File: config.mk
export PLATFORM = ihp-sg13g2
export DESIGN_NAME = down_timer
export DESIGN_NICKNAME = d
export VERILOG_FILES = /design/src/rtl/timer_pkg.sv /design/src/rtl/timer_prescaler.sv /design/src/rtl/down_timer.sv
export SDC_FILE = /design/constraint.sdc
export NUM_CORES = 1
export LEC_CHECK = 0
export BUFFER_PORTS_ARGS = -buffer_cell sg13g2_buf_4
export CAP_MARGIN = 20
export CORE_MARGIN = 25
export CORE_UTILIZATION = 45
export CTS_CLUSTER_DIAMETER = 120
export DETAILED_ROUTE_END_ITERATION = 10
export PLACE_DENSITY = 0.65
export RECOVER_POWER = 25
export SLEW_MARGIN = 20
export SYNTH_ARGS = -nofsm -noshare
export SYNTH_HDL_FRONTEND = slang
export SYNTH_SLANG_ARGS = --single-unit
File: constraint.sdc
create_clock -name clk -period 2.8 [get_ports clk]
set_clock_uncertainty 0.2 [all_clocks]
set_input_delay 0.28 -clock clk [delete_from_list [all_inputs] [get_ports clk]]
set_output_delay 0.28 -clock clk [all_outputs]
set_load 0.02 [all_outputs]
File: src/rtl/timer_pkg.sv
// Shared definitions for the down-counting interval timer: state encoding
// and default widths used by the top and the prescaler.
package timer_pkg;

  localparam int TIMER_WIDTH    = 16;
  localparam int TIMER_PS_WIDTH = 8;

  typedef enum logic {
    ST_IDLE = 1'b0,
    ST_RUN  = 1'b1
  } timer_state_e;

endpackage

File: src/rtl/timer_prescaler.sv
// Prescale divider: emits a one-cycle step strobe every (max+1) enabled
// cycles while the timer is running; clr restarts the divide sequence.
module timer_prescaler
  import timer_pkg::*;
#(
  parameter int PS_WIDTH = TIMER_PS_WIDTH
) (
  input  logic                clk,
  input  logic                rst,
  input  logic                clr,
  input  logic                en,
  input  logic                run,
  input  logic [PS_WIDTH-1:0] max,
  output logic                step
);

  localparam logic [PS_WIDTH-1:0] PS_ONE = {{(PS_WIDTH-1){1'b0}}, 1'b1};

  logic [PS_WIDTH-1:0] r_pre_cnt;
  logic                w_at_max;

  assign w_at_max = (r_pre_cnt == max);
  assign step     = run && en && w_at_max;

  // Wraps to zero on the step so every prescaled period has the same length.
  always_ff @(posedge clk) begin
    if (rst) begin
      r_pre_cnt <= '0;
    end else if (clr) begin
      r_pre_cnt <= '0;
    end else if (run && en) begin
      if (w_at_max) begin
        r_pre_cnt <= '0;
      end else begin
        r_pre_cnt <= r_pre_cnt + PS_ONE;
      end
    end
  end

endmodule

File: src/rtl/down_timer.sv
// Loadable down-counting interval timer with prescaler, one-shot and
// auto-reload modes, abort, and a registered one-cycle expire pulse.
module down_timer
  import timer_pkg::*;
#(
  parameter int WIDTH    = TIMER_WIDTH,
  parameter int PS_WIDTH = TIMER_PS_WIDTH
) (
  input  logic                clk,
  input  logic                rst,
  input  logic                en,
  input  logic                load_valid,
  output logic                load_ready,
  input  logic [WIDTH-1:0]    load_value,
  input  logic [PS_WIDTH-1:0] load_prescale,
  input  logic                load_auto,
  input  logic                stop,
  output logic [WIDTH-1:0]    count,
  output logic                busy,
  output logic                expire
);

  localparam logic [WIDTH-1:0] CNT_ONE = {{(WIDTH-1){1'b0}}, 1'b1};

  timer_state_e        r_state;
  logic [WIDTH-1:0]    r_count;
  logic [WIDTH-1:0]    r_reload;
  logic [PS_WIDTH-1:0] r_pre_max;
  logic                r_auto;
  logic                r_expire;

  logic w_run;
  logic w_accept;
  logic w_abort;
  logic w_step;

  assign w_run    = (r_state == ST_RUN);
  assign w_accept = load_valid && !w_run;
  assign w_abort  = stop && w_run;

  assign load_ready = !w_run;
  assign busy       = w_run;
  assign count      = r_count;
  assign expire     = r_expire;

  timer_prescaler #(
    .PS_WIDTH(PS_WIDTH)
  ) u_prescaler (
    .clk (clk),
    .rst (rst),
    .clr (w_accept || w_abort),
    .en  (en),
    .run (w_run),
    .max (r_pre_max),
    .step(w_step)
  );

  // Abort beats a coincident step, so a stopped timer never decrements or expires.
  always_ff @(posedge clk) begin
    if (rst) begin
      r_state   <= ST_IDLE;
      r_count   <= '0;
      r_reload  <= '0;
      r_pre_max <= '0;
      r_auto    <= 1'b0;
      r_expire  <= 1'b0;
    end else begin
      r_expire <= 1'b0;
      case (r_state)
        ST_IDLE: begin
          if (load_valid) begin
            r_count   <= load_value;
            r_reload  <= load_value;
            r_pre_max <= load_prescale;
            r_auto    <= load_auto;
            r_state   <= ST_RUN;
          end
        end
        ST_RUN: begin
          if (stop) begin
            r_state <= ST_IDLE;
          end else if (w_step) begin
            if (r_count != '0) begin
              r_count <= r_count - CNT_ONE;
            end else begin
              r_expire <= 1'b1;
              if (r_auto) begin
                r_count <= r_reload;
              end else begin
                r_state <= ST_IDLE;
              end
            end
          end
        end
        default: r_state <= ST_IDLE;
      endcase
    end
  end

endmodule

==> results of run 1 <==
==> cell type report <==
class                      instances  share of cell area
multi-input combinational        254               0.374
inverter                          10             0.00855
clock inverter                     5             0.00427
tie                               51              0.0581
sequential                        51               0.392
timing repair buffer              82               0.142
clock buffer                       9              0.0205
==> worst max-delay path, stage by stage (launching register included) <==
cell	delay, ps
sg13g2_dfrbpq_1	240
sg13g2_nor4_1	470
sg13g2_nand3b_1	290
sg13g2_a221oi_1	460
sg13g2_a21oi_1	160
sg13g2_o21ai_1	60
==> report_power, final <==
| group | switching [uW] | internal, uW |
|---|---|---|
| clock | 163 | 124 |
| sequential | 28.0 | 1040 |
| combinational | 141 | 101 |
==> cell usage after synthesis <==
master            n
sg13g2_nand2_1   65
sg13g2_dfrbpq_1  51
sg13g2_a21oi_1   43
sg13g2_o21ai_1   30
sg13g2_nor2_1    25
sg13g2_buf_1     17
sg13g2_xor2_1    16
sg13g2_nand3_1   11
sg13g2_inv_1     10
sg13g2_nor3_1     9
sg13g2_nor4_1     8
sg13g2_nor2b_1    7
sg13g2_nand3b_1   5
sg13g2_or2_1      5
sg13g2_a22oi_1    4
sg13g2_xnor2_1    4
sg13g2_a21o_1     3
sg13g2_and3_1     3
sg13g2_and4_1     3
sg13g2_nand2b_1   3
sg13g2_nand4_1    3
sg13g2_mux2_1     2
sg13g2_a221oi_1   1
sg13g2_and2_1     1
sg13g2_buf_2      1
sg13g2_buf_8      1
sg13g2_mux2_2     1
sg13g2_nor4_2     1
sg13g2_or3_1      1
sg13g2_tiehi      1
==> per-layer routing <==
metal,vias up,wire length (um),track usage
Metal5,-,0,0
Metal1,1383,-,-
Metal4,0,289,0
Metal3,59,4400,0.0927
Metal2,1139,5800,0.161
==> final timing paths <==
kind	start	to	slack, ps	cells past startpoint
max reg2reg	count[12]$_SDFFE_PP0P_	count[10]$_SDFFE_PP0P_	790	5
min reg2reg	r_reload[14]$_SDFFE_PP0P_	r_reload[14]$_SDFFE_PP0P_	100	2
min	load_value[3]	r_reload[3]$_SDFFE_PP0P_	20	3
max	count[12]$_SDFFE_PP0P_	count[10]$_SDFFE_PP0P_	790	5
==> cell families after synthesis <==
kind of cell           Yosys count
AO/OA/AOI/OAI                   81
XOR/XNOR                        20
buffers and inverters           29
flip-flops                      51
multiplexers                     3
other                            1
AND/OR/NAND/NOR                150
==> per-stage QoR <==
| step | power [uW] | hold WS [ps] | instance area, um2 | setup slack (ps) | cells |
|---|---|---|---|---|---|
| after floorplan | 1230 | 75.4 | 5460 | 991 | 385 |
| after global placement | 1330 | 88.6 | 6190 | 875 | 439 |
| after detailed placement | 1330 | 90.3 | 6190 | 837 | 439 |
| after CTS | 1620 | 0.474 | 6360 | 814 | 454 |
| after global routing | 1670 | 0.0326 | 6370 | 609 | 462 |
| final | 1600 | 19.8 | 6370 | 792 | 462 |
==> registers in the layout, indices dropped and copies added (netlist names) <==
register               flops
expire                     1
r_pre_max                  8
r_reload                  16
busy                       1
count                     16
u_prescaler.r_pre_cnt      8
r_auto                     1
==> flow_summary.rst, run 1 <==
.. list-table::
   :header-rows: 1

   * - Metric
     - Value
   * - Outcome
     - finished, final reports clean
   * - Required time worst endpoint
     - 2710 ps
   * - DIE WIDTH
     - 156 um
   * - Post-route fraction of the period consumed by the critical path
     - 0.717
   * - Sum of negative setup slack
     - 0 ps
   * - Final number of max-transition violations
     - 0
   * - Clock root cell
     - sg13g2_buf_4
   * - Footprint of the multi-input gates
     - 2380 um2
   * - Main combinational cell family by area after synthesis
     - simple AND/OR/NAND/NOR gates
   * - Warnings, synthesis
     - 1
   * - Highest-count cells in the layout ignoring fill and taps
     - sg13g2_nand2_1, sg13g2_dfrbpq_1, sg13g2_tiehi
   * - Total Routed Length
     - 10500 um
   * - Area share of and/or/nand/nor cells after synthesis
     - 0.251
   * - Slew @ Worst Pin
     - 524 ps
   * - Total number of H-tree levels
     - 3
   * - Maximum vdd drop
     - 4.64 mV
   * - Number of routed nets with antenna violations
     - 0
   * - Per-cell via count in the routed design
     - 5.59
   * - Port Buffers
     - 48
   * - Pwr per Cell Area
     - 251 nW/um2
   * - Number of global-route vias before repair
     - 2627
   * - Site row count
     - 27
   * - Die area
     - 24500 um2
   * - Slew margin rel.
     - 0.791
   * - Setup repair after global routing missed its margin
     - false
   * - Startpoint class of the critical path
     - register
   * - Std-Cell Core Area
     - 10800 um2
   * - Routed vias
     - 2581
   * - Wire length of the first global-routing pass
     - 16800 um
   * - HPWL reported at the end of detailed placement
     - 8370 um
   * - Cells after synthesis
     - 335
   * - Vertical extent of the die
     - 156 um
   * - Distinct cell type count of the synthesized netlist
     - 30
   * - Maximum number of pins on one net before global-route repair
     - 9
   * - CTS buffer count
     - 9
   * - Number of max-fanout violations in the final report
     - 0
   * - Synth top area share
     - 0.490
   * - Initial antenna violation count
     - 0
   * - Area growth from synthesis to final layout
     - 24.8%
   * - Post-layout nets
     - 489
   * - Fraction of synthesized area in multiplexers
     - 0.0110
   * - Starting density of the core
     - 0.473
   * - Routed length per placed instance
     - 22.7 um
   * - Avg Synthesized Cell Area
     - 15.2 um2
   * - Antenna diodes
     - 0
   * - Post-layout min period
     - 2010 ps
   * - Post-synthesis instance area
     - 5100 um2
   * - Buffer count from post-CTS setup fixing
     - 0
   * - Final setup violating endpoints
     - 0
   * - Clock insertion delay at the later pin of the skew report
     - 230 ps
   * - Post-synth top area cell
     - sg13g2_dfrbpq_1
   * - Achievable Freq
     - 498 MHz
   * - Biggest area contributors in the synthesized netlist
     - sg13g2_dfrbpq_1, sg13g2_nand2_1, sg13g2_a21oi_1, sg13g2_o21ai_1, sg13g2_xor2_1
   * - Leakage power of the design
     - 0.299 uW
   * - Compound-gate portion of the synthesized area
     - 0.149
   * - Filler instances
     - 619
   * - DRC errors left
     - 0
   * - # hold bufs at CTS
     - 1
   * - Class of the most critical setup path
     - register to register
   * - Total routing resource utilization after global routing
     - 0.0615
   * - Count of state elements after synthesis
     - 51
   * - Crit-path max FO
     - 7
   * - Clock net sink count
     - 51
   * - Sequential standard cell area
     - 2500 um2
   * - Layout Utilization
     - 0.591
   * - XOR/XNOR Fraction of Synth Area
     - 0.0569
   * - Kind of end point of the critical path
     - register
   * - Global-route congestion overflow total
     - 0
   * - Gp weighted congestion
     - 0.503
   * - Data arrival time of the worst path
     - 1910 ps
   * - Max Cap Viol
     - 0
   * - Clock tree from TritonCTS
     - done
   * - Final hold violation count
     - 0
   * - Post-cts gate resize count
     - 0
   * - Hold WC Path Type
     - input port to register
   * - Ports
     - 49
   * - Most common cell after layout, fill and taps aside
     - sg13g2_nand2_1
   * - Maximum buffer depth of the clock tree
     - 2
   * - Proportion of layout cells with a drive suffix above 1
     - 0.0909
   * - TAP cells
     - 0
   * - Sequential area share after synthesis
     - 0.490
   * - Iteration count of the initial detailed-routing pass
     - 4
   * - First-iteration detailed-routing DRC count
     - 206
   * - Clock slew seen by the registers of the worst setup and hold paths
     - 50 ps
(Power assumes the default switching activity.)
==> run 2, diff against run 1 <==
PLACE_DENSITY = 0.67   (was 0.65)
clock period = 1.8 ns   (was 2.8 ns; I/O delays follow)
==> flow_summary.rst, run 2 (synthesis results as in run 1) <==
.. list-table::
   :header-rows: 1

   * - Metric
     - Value
   * - Class of the most critical setup path
     - register to register
   * - Highest-count cells in the layout ignoring fill and taps
     - sg13g2_nand2_1, sg13g2_tiehi, sg13g2_buf_1
   * - Initial antenna violation count
     - 0
   * - Antenna diodes
     - 0
   * - Routed vias
     - 2712
   * - Data arrival time of the worst path
     - 1630 ps
   * - Wire length of the first global-routing pass
     - 17700 um
   * - DRC errors left
     - 0
   * - Per-cell via count in the routed design
     - 5.51
   * - Proportion of layout cells with a drive suffix above 1
     - 0.114
   * - Most heavily used metal layer in global routing
     - Metal2
   * - Dpl cell area
     - 6290 um2
   * - Final setup violating endpoints
     - 0
   * - Clock root cell
     - sg13g2_buf_4
   * - Leakage power of the design
     - 0.279 uW
   * - Post-layout nets
     - 519
   * - Routed length per placed instance
     - 22.1 um
   * - Number of routed nets with antenna violations
     - 0
   * - Maximum number of pins on one net before global-route repair
     - 9
   * - Required time worst endpoint
     - 1720 ps
   * - Number of global-route vias before repair
     - 2843
   * - Final std cell area, no fill
     - 6810 um2
   * - Crit-path max FO
     - 4
   * - Clock net sink count
     - 51
   * - Post-route fraction of the period consumed by the critical path
     - 0.947
   * - Gp weighted congestion
     - 0.520
   * - Clock slew seen by the registers of the worst setup and hold paths
     - 50 ps
   * - Ports
     - 49
   * - Area growth from synthesis to final layout
     - 33.6%
   * - Achievable Freq
     - 586 MHz
   * - Setup repair after global routing missed its margin
     - false
   * - Number of max-fanout violations in the final report
     - 0
   * - Maximum buffer depth of the clock tree
     - 2
   * - Total routing resource utilization after global routing
     - 0.0637
   * - Final hold violation count
     - 0
   * - Metal3 track demand over resource in global routing
     - 0.0988
   * - Pwr per Cell Area
     - 372 nW/um2
   * - Std-Cell Core Area
     - 10800 um2
   * - DIE WIDTH
     - 156 um
   * - CTS buffer count
     - 9
   * - Slew @ Worst Pin
     - 335 ps
   * - Max Cap Viol
     - 0
   * - Sum of negative setup slack
     - 0 ps
   * - Hold WC Path Type
     - input port to register
   * - Port Buffers
     - 48
   * - Top cell family by delay on the critical path
     - simple AND/OR/NAND/NOR gates
   * - Filler instances
     - 592
   * - Site row count
     - 27
   * - Maximum vdd drop
     - 4.37 mV
   * - Most common cell after layout, fill and taps aside
     - sg13g2_nand2_1
   * - First-iteration detailed-routing DRC count
     - 188
   * - Starting density of the core
     - 0.473
   * - Clock tree from TritonCTS
     - done
   * - Metal4 Resource Use GR
     - 0
   * - Total number of H-tree levels
     - 3
   * - Final number of max-transition violations
     - 0
   * - Global-route congestion overflow total
     - 0
   * - Kind of end point of the critical path
     - register
   * - Die area
     - 24500 um2
   * - Outcome
     - finished, final reports clean
   * - Post-layout min period
     - 1710 ps
   * - HPWL reported at the end of detailed placement
     - 8430 um
   * - TAP cells
     - 0
   * - Startpoint class of the critical path
     - register
   * - Buf/Inv on CP
     - 1
   * - Clock insertion delay at the later pin of the skew report
     - 240 ps
   * - Iteration count of the initial detailed-routing pass
     - 4
   * - GR Util Metal2
     - 0.163
   * - Total Routed Length
     - 10900 um
   * - Vertical extent of the die
     - 156 um
   * - Slowest stage cell, crit path
     - sg13g2_dlygate4sd3_1
   * - Peak per-stage delay on the critical path
     - 380 ps
   * - Critical-path cell list
     - nor4_2 -> and3_2 -> nand3b_1 -> o21ai_1 -> a21oi_1 -> dlygate4sd3_1
   * - Slew margin rel.
     - 0.866
[run 2: cell count changes in the layout (fill, tap and decap cells not counted)]
cell	before	now
sg13g2_and3_1	3	2
sg13g2_and3_2	0	1
sg13g2_buf_1	42	49
sg13g2_buf_2	0	2
sg13g2_buf_4	40	43
sg13g2_buf_8	0	1
sg13g2_dfrbpq_1	51	48
sg13g2_dfrbpq_2	0	3
sg13g2_dlygate4sd3_1	9	26
sg13g2_nand2_1	65	63
sg13g2_nand2_2	0	2
sg13g2_nor4_1	8	6
sg13g2_nor4_2	1	3
[run 2: final cells by class]
| type | count | area [um2] | share of cell area |
|---|---|---|---|
| inverters | 10 | 54.4 | 0.00799 |
| clock inverters | 5 | 27.2 | 0.00399 |
| clock buffers | 9 | 131 | 0.0192 |
| repair buffers | 112 | 1320 | 0.193 |
| tie cells | 51 | 370 | 0.0543 |
| multi-input cells | 254 | 2410 | 0.354 |
| flip-flops and latches | 51 | 2500 | 0.367 |
[run 2: path summary, 6_finish.rpt]
check | start | end | slack, ps | cells after the start
setup / recovery | count[3]$_SDFFE_PP0P_ | busy$_SDFF_PP0_ | 90 | 6
hold / removal | en | u_prescaler.r_pre_cnt[1]$_SDFFE_PP0P_ | 20 | 4
setup reg to reg | count[3]$_SDFFE_PP0P_ | busy$_SDFF_PP0_ | 90 | 6
hold reg to reg | r_reload[14]$_SDFFE_PP0P_ | r_reload[14]$_SDFFE_PP0P_ | 100 | 2
[run 2: tightest hold or removal path, stage by stage]
cell and delay [ps]:
sg13g2_buf_4 70, sg13g2_nand3_1 50, sg13g2_xor2_1 80, sg13g2_nor2_1 40
[run 2: what timing repair did]
action | 4_1_cts | 5_1_grt
resized for setup | 0 | 8
setup endpoints to repair | 0 | 13
hold endpoints to repair | 30 | 0
setup buffers | 0 | 2
hold buffers | 26 | 0
[run 2: report_power, final]
part | switching [uW] | internal [uW]
Clock | 251 | 193
Combinational | 241 | 198
Sequential | 36.4 | 1620
Total | 528 | 2010
[run 2: metal layers]
metal | wire (um) | part of all wire
Metal5 | 0 | 0
Metal4 | 182 | 0.017
Metal3 | 4720 | 0.43
Metal2 | 5980 | 0.55
[run 2: stage by stage]
step                power [uW]  setup slack [ps]   util  std cells  hold slack [ps]
floorplan                 1910              10.6      -        385             75.4
global placement          2080               148  0.584        450             86.3
detailed placement        2090               111  0.584        450             90.0
CTS                       2560              33.2  0.638        490             3.68
global route              2650              14.8  0.632        492             12.9
finish                    2540              94.8  0.632        492             19.0
==> run 3, diff against run 2 <==
clock period = 1.4 ns   (was 1.8 ns; I/O delays follow)
==> flow_summary.rst, run 3 (synthesis results as in run 1) <==
.. list-table::
   :header-rows: 1

   * - Metric
     - Value
   * - Most common cell after layout, fill and taps aside
     - sg13g2_buf_1
   * - Critical-path cell list
     - nor4_2 -> buf_2 -> and3_1 -> buf_4 -> nand3_1 -> buf_4 -> o21ai_1 -> nand2b_1 -> a21oi_1
   * - Final setup violating endpoints
     - 17
   * - Proportion of layout cells with a drive suffix above 1
     - 0.193
   * - Metal4 Resource Use GR
     - 0.00226
   * - Total Routed Length
     - 11800 um
   * - Number of routed nets with antenna violations
     - 0
   * - Most frequent cell on the critical path
     - sg13g2_buf_4
   * - Area growth from synthesis to final layout
     - 48.3%
   * - Site row count
     - 27
   * - Clock insertion delay at the later pin of the skew report
     - 240 ps
   * - Crit-path max FO
     - 8
   * - Total routing resource utilization after global routing
     - 0.0680
   * - Clock tree from TritonCTS
     - done
   * - Required time worst endpoint
     - 1310 ps
   * - Leakage power of the design
     - 0.250 uW
   * - Number of max-fanout violations in the final report
     - 0
   * - Number of global-route vias before repair
     - 2935
   * - Routed vias
     - 2893
   * - Ports
     - 49
   * - Maximum vdd drop
     - 3.77 mV
   * - Starting density of the core
     - 0.473
   * - Footprint of the multi-input gates
     - 2520 um2
   * - Outcome
     - complete, but fails checks
   * - Final std cell area, no fill
     - 7560 um2
   * - Max Cap Viol
     - 0
   * - Slew @ Worst Pin
     - 215 ps
   * - Clock net sink count
     - 51
   * - Maximum number of pins on one net before global-route repair
     - 9
   * - Failing checks
     - negative setup slack
   * - Metal3 track demand over resource in global routing
     - 0.0953
   * - Achievable Freq
     - 648 MHz
   * - Port Buffers
     - 48
   * - Clock slew seen by the registers of the worst setup and hold paths
     - 50 ps
   * - Fin worst setup slack
     - -143 ps
   * - TAP cells
     - 0
   * - Dpl cell area
     - 6710 um2
   * - HPWL reported at the end of detailed placement
     - 8960 um
   * - Slowest stage cell, crit path
     - sg13g2_dfrbpq_1
   * - Routed length per placed instance
     - 21.5 um
   * - Global-route congestion overflow total
     - 0
   * - Class of the most critical setup path
     - register to register
   * - Vertical extent of the die
     - 156 um
   * - Startpoint class of the critical path
     - register
   * - Total number of H-tree levels
     - 3
   * - Final hold violation count
     - 0
   * - Setup repair after global routing missed its margin
     - true
   * - Die area
     - 24500 um2
   * - Peak per-stage delay on the critical path
     - 190 ps
   * - Post-route fraction of the period consumed by the critical path
     - 1.10
   * - CTS buffer count
     - 9
   * - Post-Place Setup Slack
     - -184 ps
   * - Highest-count cells in the layout ignoring fill and taps
     - sg13g2_buf_1, sg13g2_buf_4, sg13g2_nand2_1
   * - Maximum buffer depth of the clock tree
     - 2
   * - Pwr per Cell Area
     - 453 nW/um2
   * - Slew margin rel.
     - 0.914
   * - Post-layout nets
     - 573
   * - Post-layout min period
     - 1540 ps
   * - GR Util Metal2
     - 0.185
   * - Initial antenna violation count
     - 0
   * - Antenna diodes
     - 0
   * - Gp weighted congestion
     - 0.514
   * - Data arrival time of the worst path
     - 1450 ps
   * - Most heavily used metal layer in global routing
     - Metal2
   * - Final number of max-transition violations
     - 0
   * - Iteration count of the initial detailed-routing pass
     - 4
   * - Kind of end point of the critical path
     - register
   * - Final hold slack
     - 42.1 ps
   * - Layout Utilization
     - 0.702
   * - Sequential standard cell area
     - 2510 um2
   * - Wire length of the first global-routing pass
     - 18600 um
   * - DIE WIDTH
     - 156 um
   * - Per-cell via count in the routed design
     - 5.28
   * - DRC errors left
     - 0
   * - Std-Cell Core Area
     - 10800 um2
   * - Hold WC Path Type
     - input port to register
   * - Sum of negative setup slack
     - -1760 ps
   * - Clock root cell
     - sg13g2_buf_4
   * - Register-to-register setup slack
     - -140 ps
   * - Filler instances
     - 525
   * - First-iteration detailed-routing DRC count
     - 195
-- run 3: cell types whose count changed in the layout (fill, tap and decap cells not counted), sizes merged --
cell	before	now
dlygate4sd3	26	28
buf	95	149
-- run 3: through the flow --
stage,total power (uW),cells
after floorplan,2470,385
after global placement,2730,499
after detailed placement,2750,499
after CTS,3410,546
after global routing,3590,548
final,3420,548
-- run 3: worst paths after layout --
| check | start | end | cells after the start |
|---|---|---|---|
| max reg2reg | count[9]$_SDFFE_PP0P_ | count[2]$_SDFFE_PP0P_ | 9 |
| max | count[9]$_SDFFE_PP0P_ | count[2]$_SDFFE_PP0P_ | 9 |
| min | en | u_prescaler.r_pre_cnt[0]$_SDFFE_PP0P_ | 5 |
| min reg2reg | r_reload[12]$_SDFFE_PP0P_ | r_reload[12]$_SDFFE_PP0P_ | 2 |
-- run 3: where the power goes --
part / internal (uW) / switching (uW) / total (uW)
clock network: 264 / 333 / 597
registers: 2080 / 32.4 / 2110
logic: 351 / 364 / 715
total: 2690 / 729 / 3420
-- run 3: final cells by class --
cell class                      count  area share
Sequential cell                    51       0.332
Tie cell                           51      0.0489
Inverter                           10     0.00720
Clock inverter                      5     0.00360
Timing Repair Buffer              166       0.256
Multi-Input combinational cell    254       0.333
Clock buffer                       11      0.0192
-- run 3: per-layer routing --
metal	share of wire	routed length (um)	vias up
Metal4	0.037	441	0
Metal2	0.56	6640	1273
Metal1	-	-	1554
Metal5	0	0	-
Metal3	0.40	4680	66
-- run 3: worst max-delay path: cells and delay by family, from the launching register on --
kind | cells | cell delay, ps
AO/OA/AOI/OAI | 2 | 170
flip-flops | 1 | 190
buffers and inverters | 3 | 370
AND/OR/NAND/NOR | 4 | 500
-- run 3: repair_timing --
item | in CTS | in global routing
resized for setup | 12 | 20
endpoints found under the hold margin | 38 | 0
setup endpoints to repair | 18 | 33
gates cloned | 0 | 0
pin swaps | 8 | 10
setup buffers | 3 | 3
hold buffers | 28 | 0
